**src/rtl/fpga_harness_pkg.sv**
```systemverilog
// Shared opcodes, reset constants and state encodings for the UART bring-up harness.
package fpga_harness_pkg;

    localparam logic [7:0] OP_INPUTS = 8'h49;
    localparam logic [7:0] OP_INDEX  = 8'h50;
    localparam logic [7:0] OP_MODE   = 8'h4D;
    localparam logic [7:0] OP_READ   = 8'h52;
    localparam logic [7:0] OP_CLEAR  = 8'h43;

    localparam logic [1:0] SCAN_MODE_RESET = 2'b10;

    typedef enum logic [1:0] {
        DEC_IDLE,
        DEC_ARG1,
        DEC_ARG2
    } dec_state_t;

    typedef enum logic [1:0] {
        TGT_INPUTS,
        TGT_INDEX,
        TGT_MODE
    } arg_target_t;

    typedef enum logic [1:0] {
        RX_IDLE,
        RX_START,
        RX_DATA,
        RX_STOP
    } rx_state_t;

endpackage

```
**src/rtl/uart_8n1.sv**
```systemverilog
// 8N1 UART receive and transmit engines sharing one bit period of DIV clocks.
module uart_8n1
    import fpga_harness_pkg::*;
#(
    parameter int DIV = 104
) (
    input  logic       clk,
    input  logic       reset,
    input  logic       rx,
    input  logic       tx_start,
    input  logic [7:0] tx_data,
    output logic       rx_valid,
    output logic [7:0] rx_data,
    output logic       rx_frame_err,
    output logic       tx_busy,
    output logic       tx
);

    localparam int CW = $clog2(DIV) + 1;
    localparam logic [CW-1:0] BIT_LAST  = CW'(DIV - 1);
    localparam logic [CW-1:0] HALF_LAST = CW'(DIV / 2 - 1);

    logic          rx_meta, rx_sync, rx_prev;
    rx_state_t     rx_state, rx_next;
    logic [CW-1:0] rx_cnt;
    logic [2:0]    rx_bit;
    logic [7:0]    rx_shift;
    logic          half_hit, bit_hit;

    logic [9:0]    tx_shift;
    logic [CW-1:0] tx_cnt;
    logic [3:0]    tx_bit;

    assign half_hit = (rx_cnt == HALF_LAST);
    assign bit_hit  = (rx_cnt == BIT_LAST);
    assign rx_data  = rx_shift;

    always_ff @(posedge clk) begin
        // NOTE: sequential state uses <= so every flop samples pre-edge values.
        if (reset) begin
            rx_meta  <= 1'b1;
            rx_sync  <= 1'b1;
            rx_prev  <= 1'b1;
            rx_state <= RX_IDLE;
        end else begin
            rx_meta  <= rx;
            rx_sync  <= rx_meta;
            rx_prev  <= rx_sync;
            rx_state <= rx_next;
        end
    end

    always_comb begin
        rx_next = rx_state;
        case (rx_state)
            RX_IDLE:  if (rx_prev && !rx_sync) rx_next = RX_START;
            RX_START: if (half_hit) rx_next = rx_sync ? RX_IDLE : RX_DATA;
            RX_DATA:  if (bit_hit && rx_bit == 3'd7) rx_next = RX_STOP;
            RX_STOP:  if (bit_hit) rx_next = RX_IDLE;
            default:  rx_next = RX_IDLE;
        endcase
    end

    always_ff @(posedge clk) begin
        if (reset) begin
            rx_cnt       <= '0;
            rx_bit       <= '0;
            rx_shift     <= '0;
            rx_valid     <= 1'b0;
            rx_frame_err <= 1'b0;
        end else begin
            rx_valid     <= 1'b0;
            rx_frame_err <= 1'b0;
            if (rx_state == RX_IDLE || rx_next != rx_state || (rx_state != RX_START && bit_hit))
                rx_cnt <= '0;
            else
                rx_cnt <= rx_cnt + 1'b1;
            if (rx_state == RX_START)
                rx_bit <= '0;
            if (rx_state == RX_DATA && bit_hit) begin
                rx_shift <= {rx_sync, rx_shift[7:1]};
                rx_bit   <= rx_bit + 1'b1;
            end
            if (rx_state == RX_STOP && bit_hit) begin
                rx_valid     <= rx_sync;
                rx_frame_err <= !rx_sync;
            end
        end
    end

    // Frame is shifted out LSB first; ones shift in so the line rests high.
    always_ff @(posedge clk) begin
        if (reset) begin
            tx_busy  <= 1'b0;
            tx_shift <= '1;
            tx_cnt   <= '0;
            tx_bit   <= '0;
        end else if (!tx_busy) begin
            if (tx_start) begin
                tx_shift <= {1'b1, tx_data, 1'b0};
                tx_busy  <= 1'b1;
                tx_cnt   <= '0;
                tx_bit   <= '0;
            end
        end else if (tx_cnt == BIT_LAST) begin
            tx_cnt   <= '0;
            tx_shift <= {1'b1, tx_shift[9:1]};
            if (tx_bit == 4'd9)
                tx_busy <= 1'b0;
            else
                tx_bit <= tx_bit + 1'b1;
        end else begin
            tx_cnt <= tx_cnt + 1'b1;
        end
    end

    assign tx = tx_busy ? tx_shift[0] : 1'b1;

endmodule

```
**src/rtl/fpga_uart_harness.sv**
```systemverilog
// UART command decoder driving project selection/inputs and reporting project outputs on TX.
module fpga_uart_harness
    import fpga_harness_pkg::*;
#(
    parameter int CLK_HZ      = 12000000,
    parameter int BAUD        = 115200,
    parameter int IN_W        = 8,
    parameter int OUT_W       = 8,
    parameter int IDX_W       = 9,
    parameter int TIMEOUT_CYC = 1200000
) (
    input  logic             CLK,
    input  logic             RESET,
    input  logic             RX,
    output logic             TX,
    input  logic [OUT_W-1:0] io_out_i,
    input  logic             ready_i,
    output logic [IN_W-1:0]  proj_inputs,
    output logic [IDX_W-1:0] proj_index,
    output logic [1:0]       scan_mode,
    output logic             dbg_clk,
    output logic             err_led,
    output logic             act_led
);

    localparam int DIV = CLK_HZ / BAUD;
    localparam int TW  = $clog2(TIMEOUT_CYC + 1);
    localparam logic [TW-1:0] TO_LAST = TW'(TIMEOUT_CYC - 1);

    logic             rx_valid, rx_frame_err, tx_start, tx_busy;
    logic [7:0]       rx_data;

    dec_state_t       state, next_state;
    arg_target_t      target, next_target;
    logic [TW-1:0]    to_cnt;
    logic             timeout;
    logic             wr_inputs, wr_index, wr_mode, cap_lo;
    logic             rd_req, clr_err, set_err, accept;
    logic [7:0]       idx_lo;
    logic [15:0]      idx_full;
    logic             auto_en;

    logic [OUT_W-1:0] io_meta, io_sync, last_rep;
    logic             rdy_meta, rdy_sync;
    logic [7:0]       rpt_byte, pend_data;
    logic             rpt_req, pend_valid;

    uart_8n1 #(.DIV(DIV)) u_uart (
        .clk          (CLK),
        .reset        (RESET),
        .rx           (RX),
        .tx_start     (tx_start),
        .tx_data      (pend_data),
        .rx_valid     (rx_valid),
        .rx_data      (rx_data),
        .rx_frame_err (rx_frame_err),
        .tx_busy      (tx_busy),
        .tx           (TX)
    );

    always_ff @(posedge CLK) begin
        if (RESET) begin
            state  <= DEC_IDLE;
            target <= TGT_INPUTS;
            to_cnt <= '0;
        end else begin
            state  <= next_state;
            target <= next_target;
            to_cnt <= (rx_valid || state == DEC_IDLE) ? '0 : to_cnt + 1'b1;
        end
    end

    assign timeout = (state != DEC_IDLE) && (to_cnt == TO_LAST);

    always_comb begin
        // NOTE: every output gets a default first so no latch is inferred.
        next_state  = state;
        next_target = target;
        wr_inputs   = 1'b0;
        wr_index    = 1'b0;
        wr_mode     = 1'b0;
        cap_lo      = 1'b0;
        rd_req      = 1'b0;
        clr_err     = 1'b0;
        set_err     = 1'b0;
        accept      = 1'b0;
        case (state)
            DEC_IDLE: if (rx_valid) begin
                case (rx_data)
                    OP_INPUTS: begin next_state = DEC_ARG1; next_target = TGT_INPUTS; end
                    OP_INDEX:  begin next_state = DEC_ARG1; next_target = TGT_INDEX;  end
                    OP_MODE:   begin next_state = DEC_ARG1; next_target = TGT_MODE;   end
                    OP_READ:   begin rd_req  = 1'b1; accept = 1'b1; end
                    OP_CLEAR:  begin clr_err = 1'b1; accept = 1'b1; end
                    default:   set_err = 1'b1;
                endcase
            end
            DEC_ARG1: if (rx_valid) begin
                if (target == TGT_INDEX) begin
                    cap_lo     = 1'b1;
                    next_state = DEC_ARG2;
                end else begin
                    wr_inputs  = (target == TGT_INPUTS);
                    wr_mode    = (target == TGT_MODE);
                    accept     = 1'b1;
                    next_state = DEC_IDLE;
                end
            end else if (timeout) begin
                set_err    = 1'b1;
                next_state = DEC_IDLE;
            end
            DEC_ARG2: if (rx_valid) begin
                wr_index   = 1'b1;
                accept     = 1'b1;
                next_state = DEC_IDLE;
            end else if (timeout) begin
                set_err    = 1'b1;
                next_state = DEC_IDLE;
            end
            default: next_state = DEC_IDLE;
        endcase
    end

    assign idx_full = {rx_data, idx_lo};

    always_ff @(posedge CLK) begin
        if (RESET) begin
            proj_inputs <= '0;
            proj_index  <= '0;
            scan_mode   <= SCAN_MODE_RESET;
            dbg_clk     <= 1'b0;
            auto_en     <= 1'b0;
            idx_lo      <= '0;
            err_led     <= 1'b0;
            act_led     <= 1'b0;
        end else begin
            if (wr_inputs) proj_inputs <= rx_data[IN_W-1:0];
            if (cap_lo)    idx_lo      <= rx_data;
            if (wr_index)  proj_index  <= idx_full[IDX_W-1:0];
            if (wr_mode) begin
                scan_mode <= rx_data[1:0];
                dbg_clk   <= rx_data[2];
                auto_en   <= rx_data[3];
            end
            if (set_err || rx_frame_err) err_led <= 1'b1;
            else if (clr_err)            err_led <= 1'b0;
            if (accept) act_led <= !act_led;
        end
    end

    always_comb begin
        rpt_byte = '0;
        rpt_byte[OUT_W-1:0] = io_sync;
        if (OUT_W < 8) rpt_byte[7] = rdy_sync;
    end

    assign rpt_req  = rd_req || (auto_en && io_sync != last_rep);
    assign tx_start = pend_valid && !tx_busy;

    // While auto-report is off the baseline tracks the outputs, so enabling it never fires on stale history.
    always_ff @(posedge CLK) begin
        if (RESET) begin
            io_meta    <= '0;
            io_sync    <= '0;
            rdy_meta   <= 1'b0;
            rdy_sync   <= 1'b0;
            last_rep   <= '0;
            pend_valid <= 1'b0;
            pend_data  <= '0;
        end else begin
            io_meta  <= io_out_i;
            io_sync  <= io_meta;
            rdy_meta <= ready_i;
            rdy_sync <= rdy_meta;
            if (rpt_req || !auto_en) last_rep <= io_sync;
            if (rpt_req) begin
                pend_valid <= 1'b1;
                pend_data  <= rpt_byte;
            end else if (tx_start) begin
                pend_valid <= 1'b0;
            end
        end
    end

endmodule
```
**config.mk**
```make
export PLATFORM = ihp-sg13g2
export DESIGN_NAME = fpga_uart_harness
export DESIGN_NICKNAME = d
export VERILOG_FILES = /design/src/rtl/fpga_harness_pkg.sv /design/src/rtl/uart_8n1.sv /design/src/rtl/fpga_uart_harness.sv
export SDC_FILE = /design/constraint.sdc
export NUM_CORES = 1
export LEC_CHECK = 0
export BUFFER_PORTS_ARGS = -buffer_cell sg13g2_buf_2
export CAP_MARGIN = 20
export CORE_ASPECT_RATIO = 1.1
export CORE_MARGIN = 20
export CORE_UTILIZATION = 63
export CTS_CLUSTER_SIZE = 4
export DETAILED_ROUTE_END_ITERATION = 8
export PLACE_DENSITY_LB_ADDON = 0.12
export SLEW_MARGIN = 20
export SYNTH_ARGS = -nofsm -noshare
export SYNTH_HDL_FRONTEND = slang
export SYNTH_SLANG_ARGS = --single-unit
```
**constraint.sdc**
```tcl
create_clock -name CLK -period 2.25 [get_ports CLK]
set_input_delay 0.3375 -clock CLK [delete_from_list [all_inputs] [get_ports CLK]]
set_output_delay 0.3375 -clock CLK [all_outputs]
set_load 0.005 [all_outputs]
```
==> results of run 1 <==
final cells by class:
| type | instances | area [um^2] | share of cell area, % |
|---|---|---|---|
| sequential | 137 | 6711 | 48.85 |
| multi-input combinational | 463 | 4485 | 32.65 |
| tie | 137 | 994.3 | 7.237 |
| clock buffer | 49 | 856.4 | 6.234 |
| timing repair buffer | 69 | 560.7 | 4.081 |
| inverter | 15 | 81.65 | 0.5943 |
| clock inverter | 9 | 48.99 | 0.3566 |
power by group:
part | internal, mW | total (mW) | switching [mW]
Combinational | 0.0239 | 0.0812 | 0.0573
Sequential | 3.28 | 3.29 | 0.00703
Clock | 1.07 | 1.73 | 0.660
worst reg2reg max path, stage delays in order (launching register included):
cell and delay, ns:
dfrbpq_1 0.24, nand3_1 0.17, nor4_2 0.29, a21o_1 0.27, buf_1 0.18, and2_1 0.12
o21ai_1 0.06
synth_stat cells, types with 4 or more instances:
master | number | area, um^2
dfrbpq_1 | 137 | 6711
nand4_1 | 12 | 130.6
nand2_1 | 70 | 508.0
nor4_1 | 7 | 76.20
o21ai_1 | 40 | 362.9
inv_1 | 15 | 81.65
nand2b_1 | 28 | 254.0
nand3b_1 | 7 | 88.91
xnor2_1 | 14 | 203.2
xor2_1 | 26 | 377.4
buf_1 | 35 | 254.0
mux2_1 | 10 | 181.4
a21oi_1 | 54 | 489.9
nor3_1 | 9 | 81.65
nor2b_1 | 37 | 335.7
and2_1 | 23 | 208.7
or2_1 | 6 | 54.43
nor2_1 | 63 | 457.2
nor4_2 | 5 | 108.9
nand3_1 | 28 | 254.0
a21o_1 | 4 | 50.80
a22oi_1 | 7 | 75.94
and4_1 | 6 | 87.09
sequential cells by signal, summed over array words and instances (netlist names), 3 cells and up:
register and cells:
to_cnt 21, proj_index 9, u_uart.tx_shift 9, idx_lo 8, io_meta 8, io_sync 8, last_rep 8, pend_data 8
proj_inputs 8, u_uart.rx_cnt 8, u_uart.rx_data 8, u_uart.tx_cnt 8, u_uart.tx_bit 4, u_uart.rx_bit 3
metal layers:
| metal | GRT usage [%] | up-vias | share of wire [%] |
|---|---|---|---|
| Metal1 | - | 2620 | - |
| Metal2 | 21.73 | 2094 | 58 |
| Metal3 | 10.91 | 80 | 39 |
| Metal4 | 0 | 0 | 2.4 |
| Metal5 | 0 | - | 0 |
per-stage QoR:
step	setup slack [ns]	power, mW	cells
finish	0.7934	5.095	879
global route	0.6492	5.252	879
CTS	0.7861	5.119	879
detailed placement	0.8146	3.399	821
global placement	0.8825	3.397	821
floorplan	1.008	3.380	792
logic make-up after synthesis:
family / count (synthesis)
compound gates: 107
xor+xnor: 40
buf+inv: 55
flops: 137
mux: 10
other cells: 1
simple gates: 306
how the worst max path moves through the flow:
stage	from	to	depth (start not counted)	slack (ns)
floorplan	u_uart.rx_cnt[0]	u_uart.rx_data[1]	7	1.01
CTS	u_uart.tx_cnt[0]	u_uart.tx_shift[6]	6	0.79
global placement	RESET	io_meta[5]	6	0.88
detailed placement	u_uart.rx_cnt[0]	u_uart.rx_data[6]	5	0.81
global route	u_uart.tx_cnt[0]	u_uart.tx_shift[6]	6	0.65
finish	u_uart.tx_cnt[0]	u_uart.tx_shift[6]	6	0.79
==> flow_metrics.tcl, run 1 <==
set metrics [dict create \
    drc_errors 0 \
    layout_min_cycle_time_ns 1.457 \
    number_of_max_fanout_violations_in_the_final_report 1 \
    synthSimpleGateAreaFrac_pct 23.39 \
    cts_tree "done" \
    leakage_nw 313.2 \
    clkSlewWorstSetupHoldPaths_ns 0.04 \
    regToRegSetupSlack_ns 0.79 \
    num-fill-cells 711 \
    maxSlewViolCount 0 \
    route.antenna.remaining_nets 0 \
    max_clock_freq_mhz 686.5 \
    post_cts.repair.setup_buffers 0 \
    synthCells 656 \
    rsz0062_at_grt "no" \
    r2r_start "u_uart.tx_cnt[0]" \
    dieArea_um2 30890 \
    timing.critical_path.required_ns 2.55 \
    finalHoldWorstSlack_ns 0.05725 \
    min_to "io_meta[1]" \
    wl_per_cell_um 19.46 \
    tap_cells 0 \
    post-route-util_pct 78.19 \
    placeableCoreArea_um2 17570 \
    synth.cell_area_um2 11600 \
    grt_util_all_layers_pct 7.841 \
    r2r.worst_path.cells 6 \
    worstSetupStartpointType "register" \
    outcome "complete, but fails checks" \
    synth_warnings 1 \
    syn2layout_area_growth_pct 18.39 \
    detailedPlacementHpwl_um 12750 \
    synth_seq_area_share_pct 57.83 \
    ys_seq_elements 137 \
    drt-total-wl_um 17100 \
    synth_compound_area_share_pct 8.691 \
    grt.overflow.total 0 \
    metal3_length_um 6751 \
    h_tree_depth 5 \
    report.final.setup_viol 0 \
    hp-start "io_out_i[1]" \
    fp.dieH_um 182.3 \
    place.gp.congestion 0.4848 \
    rows 36 \
    worst-path-max-fanout 8 \
    failing_checks "max-fanout violations" \
    hold_buffers 0 \
    final_area_um2 13740 \
    clock_tree.root_cell "buf_4" \
    synth_comb_area_leader "simple AND/OR/NAND/NOR gates" \
    most_used_flip_flop_cell_after_synthesis "dfrbpq_1" \
    min_path_type "in -> reg" \
    synth.distinct_cells 31 \
    chipWidth_um 169.4 \
    via_count 4794 \
    vdd_ir_drop_max_mv 4.906 \
    syn_avg_cell_area_um2 17.69 \
    finClkSkew_ns 0.008959 \
    initial_core_utilization_pct 66.05 \
    synth_mux_area_share_pct 1.564 \
    most-common-layout-cells "137 x dfrbpq_1, 137 x tiehi, 70 x nand2_1" \
    worst_path_max_stage_delay_ns 0.29 \
    routed_metal2_length_um 9946 \
    worst_path_slowest_cell "nor4_2" \
    synth-xor-area-share_pct 5.003 \
    grt_max_degree 17 \
    tritoncts.num_buffers 49 \
    fin_nets 884 \
    whs_path_cells 2 \
    period_share_pct 64.74 \
    port_buffers 33 \
    buffers_inverters_on_critical_path 1 \
    vias_in_the_first_global_route 4849 \
    vias_per_cell 5.454 \
    max-clock-path-buffers 3 \
    placed_cell_area_um2 12830 \
    fin_hold_viols 0 \
    worst-slew-pin-transition_ns 0.4320 \
    critical-path-top-delay-family "simple AND/OR/NAND/NOR gates" \
    cts_sinks 137 \
    timing.rr.end "u_uart.tx_shift[6]" \
    crit_path_cell_trace "nand3_1, nor4_2, a21o_1, buf_1, and2_1, o21ai_1" \
    finalSetupTns_ns 0 \
    post_cts_resize_count 0 \
    grt_antenna_before_repair 0 \
    first_pass_iters 4 \
    clk_latency_ns 0.43 \
    ratio_of_cells_with_drive_above_1_in_the_final_layout_pct 9.898 \
    relSlewSlack_pct 82.77 \
    crit_type "reg -> reg" \
    diodes 0 \
    worstPathArrival_ns 1.75 \
    timing.critical_path.to_type "register" \
    cap_viol_max_count 0 \
    drt_first_iter_violations 247 \
    grt_pass1_wl_um 28780 \
    total_metal4_wirelength_after_detailed_routing_um 402 \
    pwr_per_cell_area_nw_per_um2 370.9 \
    boundaryPins 35 \
]
Note: power is estimated with default switching activity, not from simulation.
==> run 2, diff against run 1 <==
Settings changed: CORE_UTILIZATION 63 to 54.
Clock period 2.25 ns to 1.2 ns, I/O delays scaled along.
==> run 2 against run 1 <==
The flow still finishes with violations (max-fanout violations). Total power is 130% higher. Via count is 3.5% higher. Clock skew is 0.0017 ns higher. Die area is 13% higher. Fmax is 31% higher. Sequential power is 88% higher. Count of clock-buffer cells in the layout stayed put. Global-route usage is 0.55 points lower. Critical path depth is 1 lower. Critical endpoint is now to_cnt[4]. Largest power group unchanged.
==> flow_metrics.tcl, run 2 (same netlist as run 1, synthesis figures left out) <==
set metrics [dict create \
    max_clock_freq_mhz 901.0 \
    cts_sinks 137 \
    period_share_pct 92.49 \
    failing_checks "max-fanout violations" \
    grt_util_all_layers_pct 7.294 \
    pwr_per_cell_area_nw_per_um2 795.8 \
    final_area_um2 15020 \
    critPathLaunch "u_uart.rx_valid" \
    power_switching_share_pct 14.61 \
    tritoncts.num_buffers 49 \
    fin_nets 943 \
    grt_pass1_wl_um 30060 \
    worst-slew-pin-transition_ns 0.3531 \
    worstPathArrival_ns 1.35 \
    ratio_of_cells_with_drive_above_1_in_the_final_layout_pct 12.26 \
    clock_tree.root_cell "buf_8" \
    max-clock-path-buffers 3 \
    grt.overflow.total 0 \
    grt_util_metal2_pct 19.16 \
    worstSetupStartpointType "register" \
    finClkSkew_ns 0.01065 \
    min_path_type "reg -> reg" \
    post-route-util_pct 73.18 \
    largest_register_ffs 21 \
    rsz0062_at_grt "yes" \
    most-common-layout-cells "137 x tiehi, 133 x dfrbpq_1, 72 x buf_1" \
    via_count 4962 \
    cap_viol_max_count 0 \
    initial_core_utilization_pct 56.55 \
    worst-path-max-fanout 8 \
    vias_per_cell 5.290 \
    syn2layout_area_growth_pct 29.41 \
    fin_hold_viols 0 \
    tap_cells 0 \
    placeableCoreArea_um2 20520 \
    vias_in_the_first_global_route 5155 \
    internal_dissipation_mw 10.20 \
    regToRegSetupSlack_ns 0.09 \
    layout_top_registers "to_cnt (21), proj_index (9), u_uart.tx_shift (9)" \
    metal4_usage_pct 0.1041 \
    timing.critical_path.required_ns 1.44 \
    drt_first_iter_violations 232 \
    route.antenna.remaining_nets 0 \
    rows 39 \
    worst_setup_path_endpoint "to_cnt[4]" \
    clock_power_share_pct 46.8 \
    layout_commonest_cell "tiehi" \
    top_register "to_cnt" \
    drc_errors 0 \
    timing.rr.end "to_cnt[4]" \
    layout_min_cycle_time_ns 1.110 \
    chipWidth_um 179.8 \
    r2r_start "u_uart.rx_valid" \
    busiest_layer "Metal2" \
    port_buffers 33 \
    total_metal4_wirelength_after_detailed_routing_um 453 \
    relSlewSlack_pct 85.92 \
    cts_tree "done" \
    number_of_max_fanout_violations_in_the_final_report 1 \
    grt_antenna_before_repair 0 \
    metal3_usage_pct 10.84 \
    timing.critical_path.to_type "register" \
    h_tree_depth 5 \
    grt_max_degree 17 \
    wl_per_cell_um 19.23 \
    placed_cell_area_um2 13180 \
    leakage_nw 441.0 \
    detailedPlacementHpwl_um 12980 \
    dieArea_um2 34830 \
    switchingPower_mw 1.746 \
    maxSlewViolCount 0 \
    boundaryPins 35 \
    drt-total-wl_um 18040 \
    diodes 0 \
    first_pass_iters 4 \
    report.final.setup_viol 0 \
    crit_type "reg -> reg" \
    outcome "complete, but fails checks" \
    vdd_ir_drop_max_mv 17.73 \
    metal3_length_um 7259 \
    fin_total_pwr_mw 11.95 \
    place.gp.congestion 0.4770 \
    clkSlewWorstSetupHoldPaths_ns 0.02 \
    clk_latency_ns 0.37 \
    r2r.worst_path.cells 5 \
    routed_metal2_length_um 10330 \
    power.sequential.fraction_pct 51.7 \
    combPwrFrac_pct 1.5 \
    fp.dieH_um 193.8 \
]
run 2: worst max-delay path, stage by stage (launching register included):
cell and delay [ns]:
dfrbpq_1 0.22, buf_1 0.12, nor2_1 0.12, nand2b_1 0.25, buf_1 0.19, nor2_1 0.08
run 2: per-layer routing:
metal	vias up	part of all wire, %
Metal3	88	40
Metal2	2135	57
Metal4	0	2.5
Metal5	-	0
Metal1	2739	-
run 2: cell type report:
cell class                      instances  area [um^2]
Clock buffer                           49         1504
Clock inverter                          9        48.99
Fill cell                             891         5503
Inverter                               15        81.65
Multi-Input combinational cell        463         4540
Sequential cell                       137         6719
Tie cell                              137        994.3
Timing Repair Buffer                  128         1130
run 2: worst min path at each step:
stage                     startpoint          to  slack (ns)  cells past startpoint
after floorplan           io_meta[0]  io_sync[0]        0.25                      1
after global placement    io_meta[3]  io_sync[3]        0.25                      1
after detailed placement  io_meta[6]  io_sync[6]        0.25                      1
after CTS                 io_meta[6]  io_sync[6]        0.26                      1
after global routing      io_meta[2]  io_sync[2]        0.27                      1
final                     io_meta[0]  io_sync[0]        0.26                      1
run 2: timing repair:
| action | in CTS | in global routing |
|---|---|---|
| setup buffers | 0 | 5 |
| hold buffers | 10 | 0 |
| resized for setup | 0 | 22 |
| endpoints found under the setup margin | 0 | 46 |
| hold endpoints to repair | 10 | 0 |
run 2: power groups by stage:
stage                     sequential, mW  combinational [mW]  clock, mW
final                               6.18               0.179       5.59
after global routing                6.18               0.203       5.90
after CTS                           6.18               0.169       5.65
after detailed placement            6.23               0.148          0
after global placement              6.23               0.145          0
after floorplan                     6.22               0.113          0
run 2: stage by stage:
step,setup TNS (ns),instances,worst slack [ns],hold WS [ns]
finish,0,938,0.09006,0.2584
global placement,0,865,0.08412,0.2504
floorplan,-0.08163,792,-0.01228,0.2464
detailed placement,0,865,0.02611,0.2521
CTS,0,933,0.01217,0.2594
global route,-0.01478,938,-0.006579,0.2700
==> run 3, diff against run 2 <==
Settings changed: CORE_UTILIZATION 54 to 35, PLACE_DENSITY_LB_ADDON 0.12 to 0.08.
==> run 3 against run 2 <==
The flow still finishes with violations (max-fanout violations). Non-clock buffer count is 5 higher. Global-route usage fell by 2.2 points. Via count down 1.3%. Setup slack worse by 0.023 ns. Routed wire length grew 1.4%. Critical endpoint is now u_uart.rx_data[0]. Highest routed layer unchanged.
==> flow_metrics.tcl, run 3 (same netlist as run 1, synthesis figures left out) <==
set metrics [dict create \
    outcome "complete, but fails checks" \
    failing_checks "max-fanout violations" \
    timing.critical_path.required_ns 1.45 \
    worst_path_slowest_cell "nor4_2" \
    detailedPlacementHpwl_um 13330 \
    grt_max_degree 17 \
    rsz0062_at_grt "yes" \
    grt.overflow.total 0 \
    syn2layout_area_growth_pct 30.30 \
    layout_commonest_cell "tiehi" \
    finClkSkew_ns 0.01030 \
    r2r.worst_path.cells 6 \
    placed_cell_area_um2 13280 \
    internal_dissipation_mw 10.21 \
    initial_core_utilization_pct 36.16 \
    cts_tree "done" \
    timing.rr.end "u_uart.rx_data[0]" \
    clkSlewWorstSetupHoldPaths_ns 0.03 \
    max_clock_freq_mhz 882.9 \
    worst_path_most_repeated_cell "nand3_1" \
    tritoncts.num_buffers 49 \
    worstPathArrival_ns 1.38 \
    report.final.setup_viol 0 \
    critical-path-top-delay-family "simple AND/OR/NAND/NOR gates" \
    h_tree_depth 5 \
    crit_type "reg -> reg" \
    grt_util_all_layers_pct 5.130 \
    cap_viol_max_count 0 \
    switchingPower_mw 1.782 \
    combPwrFrac_pct 1.5 \
    power.sequential.fraction_pct 51.6 \
    port_buffers 33 \
    wl_per_cell_um 19.40 \
    max-clock-path-buffers 3 \
    worstSetupStartpointType "register" \
    ratio_of_cells_with_drive_above_1_in_the_final_layout_pct 12.51 \
    worst-path-max-fanout 8 \
    period_share_pct 94.39 \
    fin_hold_viols 0 \
    worst_path_max_stage_delay_ns 0.20 \
    clock_power_share_pct 46.9 \
    drc_errors 0 \
    leakage_nw 1137 \
    layout_min_cycle_time_ns 1.133 \
    cts_sinks 137 \
    placed_cells 869 \
    placeableCoreArea_um2 32090 \
    final_area_um2 15120 \
    crit_path_cell_trace "nand3_1, nor4_2, nand3_1, buf_8, mux2_1, and2_1" \
    critPathLaunch "u_uart.rx_cnt[2]" \
    finalSetupTns_ns 0 \
    min_path_type "in -> reg" \
    fin_total_pwr_mw 11.99 \
    buffers_inverters_on_critical_path 1 \
    chipWidth_um 213.6 \
    postLayoutSetupSlackWorst_ns 0.06732 \
    power_switching_share_pct 14.86 \
    r2r_start "u_uart.rx_cnt[2]" \
    fp.dieH_um 231.0 \
    vias_per_cell 5.194 \
    vias_in_the_first_global_route 5145 \
    drt_first_iter_violations 168 \
    top_register "to_cnt" \
    grt_pass1_wl_um 30230 \
    worst-slew-pin-transition_ns 0.3414 \
    fin_nets 948 \
    rows 49 \
    finalHoldWorstSlack_ns 0.07551 \
    diodes 0 \
    tap_cells 0 \
    largest_register_ffs 21 \
    clk_latency_ns 0.37 \
    layoutNonFillerInstCount 943 \
    via_count 4898 \
    worst_setup_path_endpoint "u_uart.rx_data[0]" \
    pwr_per_cell_area_nw_per_um2 793.0 \
    most-common-layout-cells "137 x tiehi, 132 x dfrbpq_1, 72 x buf_1" \
    regToRegSetupSlack_ns 0.07 \
    drt-total-wl_um 18290 \
    post-route-util_pct 47.11 \
    timing.critical_path.to_type "register" \
    first_pass_iters 4 \
    vdd_ir_drop_max_mv 15.25 \
    clock_tree.root_cell "buf_8" \
    route.antenna.remaining_nets 0 \
    grt_antenna_before_repair 0 \
    number_of_max_fanout_violations_in_the_final_report 1 \
    worstSetupPathDepth 6 \
    boundaryPins 35 \
    dieArea_um2 49340 \
    maxSlewViolCount 0 \
    relSlewSlack_pct 86.39 \
    layout_top_registers "to_cnt (21), proj_index (9), u_uart.tx_shift (9)" \
    place.gp.congestion 0.4642 \
    preCtsSetupSlack_ns 0.02180 \
]
[run 3: timing repair]
action | 4_1_cts | 5_1_grt
resized for setup | 2 | 17
setup endpoints to repair | 1 | 35
pin swaps | 0 | 7
hold buffers | 9 | 0
endpoints found under the hold margin | 9 | 0
setup buffers | 0 | 7
[run 3: layout make-up]
type | instances | area (um^2)
clock buffers | 49 | 1504
clock inverters | 9 | 48.99
fillers | 1923 | 16970
inverters | 15 | 81.65
multi-input cells | 463 | 4541
flip-flops and latches | 137 | 6721
tie cells | 137 | 994.3
repair buffers | 133 | 1230
[run 3: routing by layer]
layer	wire length (um)	GRT usage, %
Metal5	0	0
Metal4	166	0
Metal3	7823	8.065
Metal2	10300	12.93
[run 3: power groups by stage]
stage | combinational (mW) | clock (mW) | sequential [mW]
floorplan | 0.113 | 0 | 6.22
global placement | 0.154 | 0 | 6.23
detailed placement | 0.156 | 0 | 6.23
CTS | 0.174 | 5.73 | 6.18
global route | 0.209 | 5.95 | 6.18
finish | 0.181 | 5.63 | 6.18
[run 3: worst register-to-register path, delay by kind of cell (launching register included)]
| family | cells | stage delay, ns |
|---|---|---|
| buffers and inverters | 1 | 0.13 |
| DFF | 1 | 0.19 |
| muxes | 1 | 0.13 |
| and+or+nand+nor | 4 | 0.57 |
[run 3: how the worst min path moves through the flow]
stage | depth (start not counted) | slack (ns) | endpoint | from
6_report | 3 | 0.08 | auto_en | RESET
5_1_grt | 3 | 0.07 | auto_en | RESET
4_1_cts | 3 | 0.06 | auto_en | RESET
3_5_place_dp | 1 | 0.25 | io_sync[7] | io_meta[7]
3_3_place_gp | 1 | 0.25 | io_sync[7] | io_meta[7]
2_1_floorplan | 1 | 0.25 | io_sync[0] | io_meta[0]
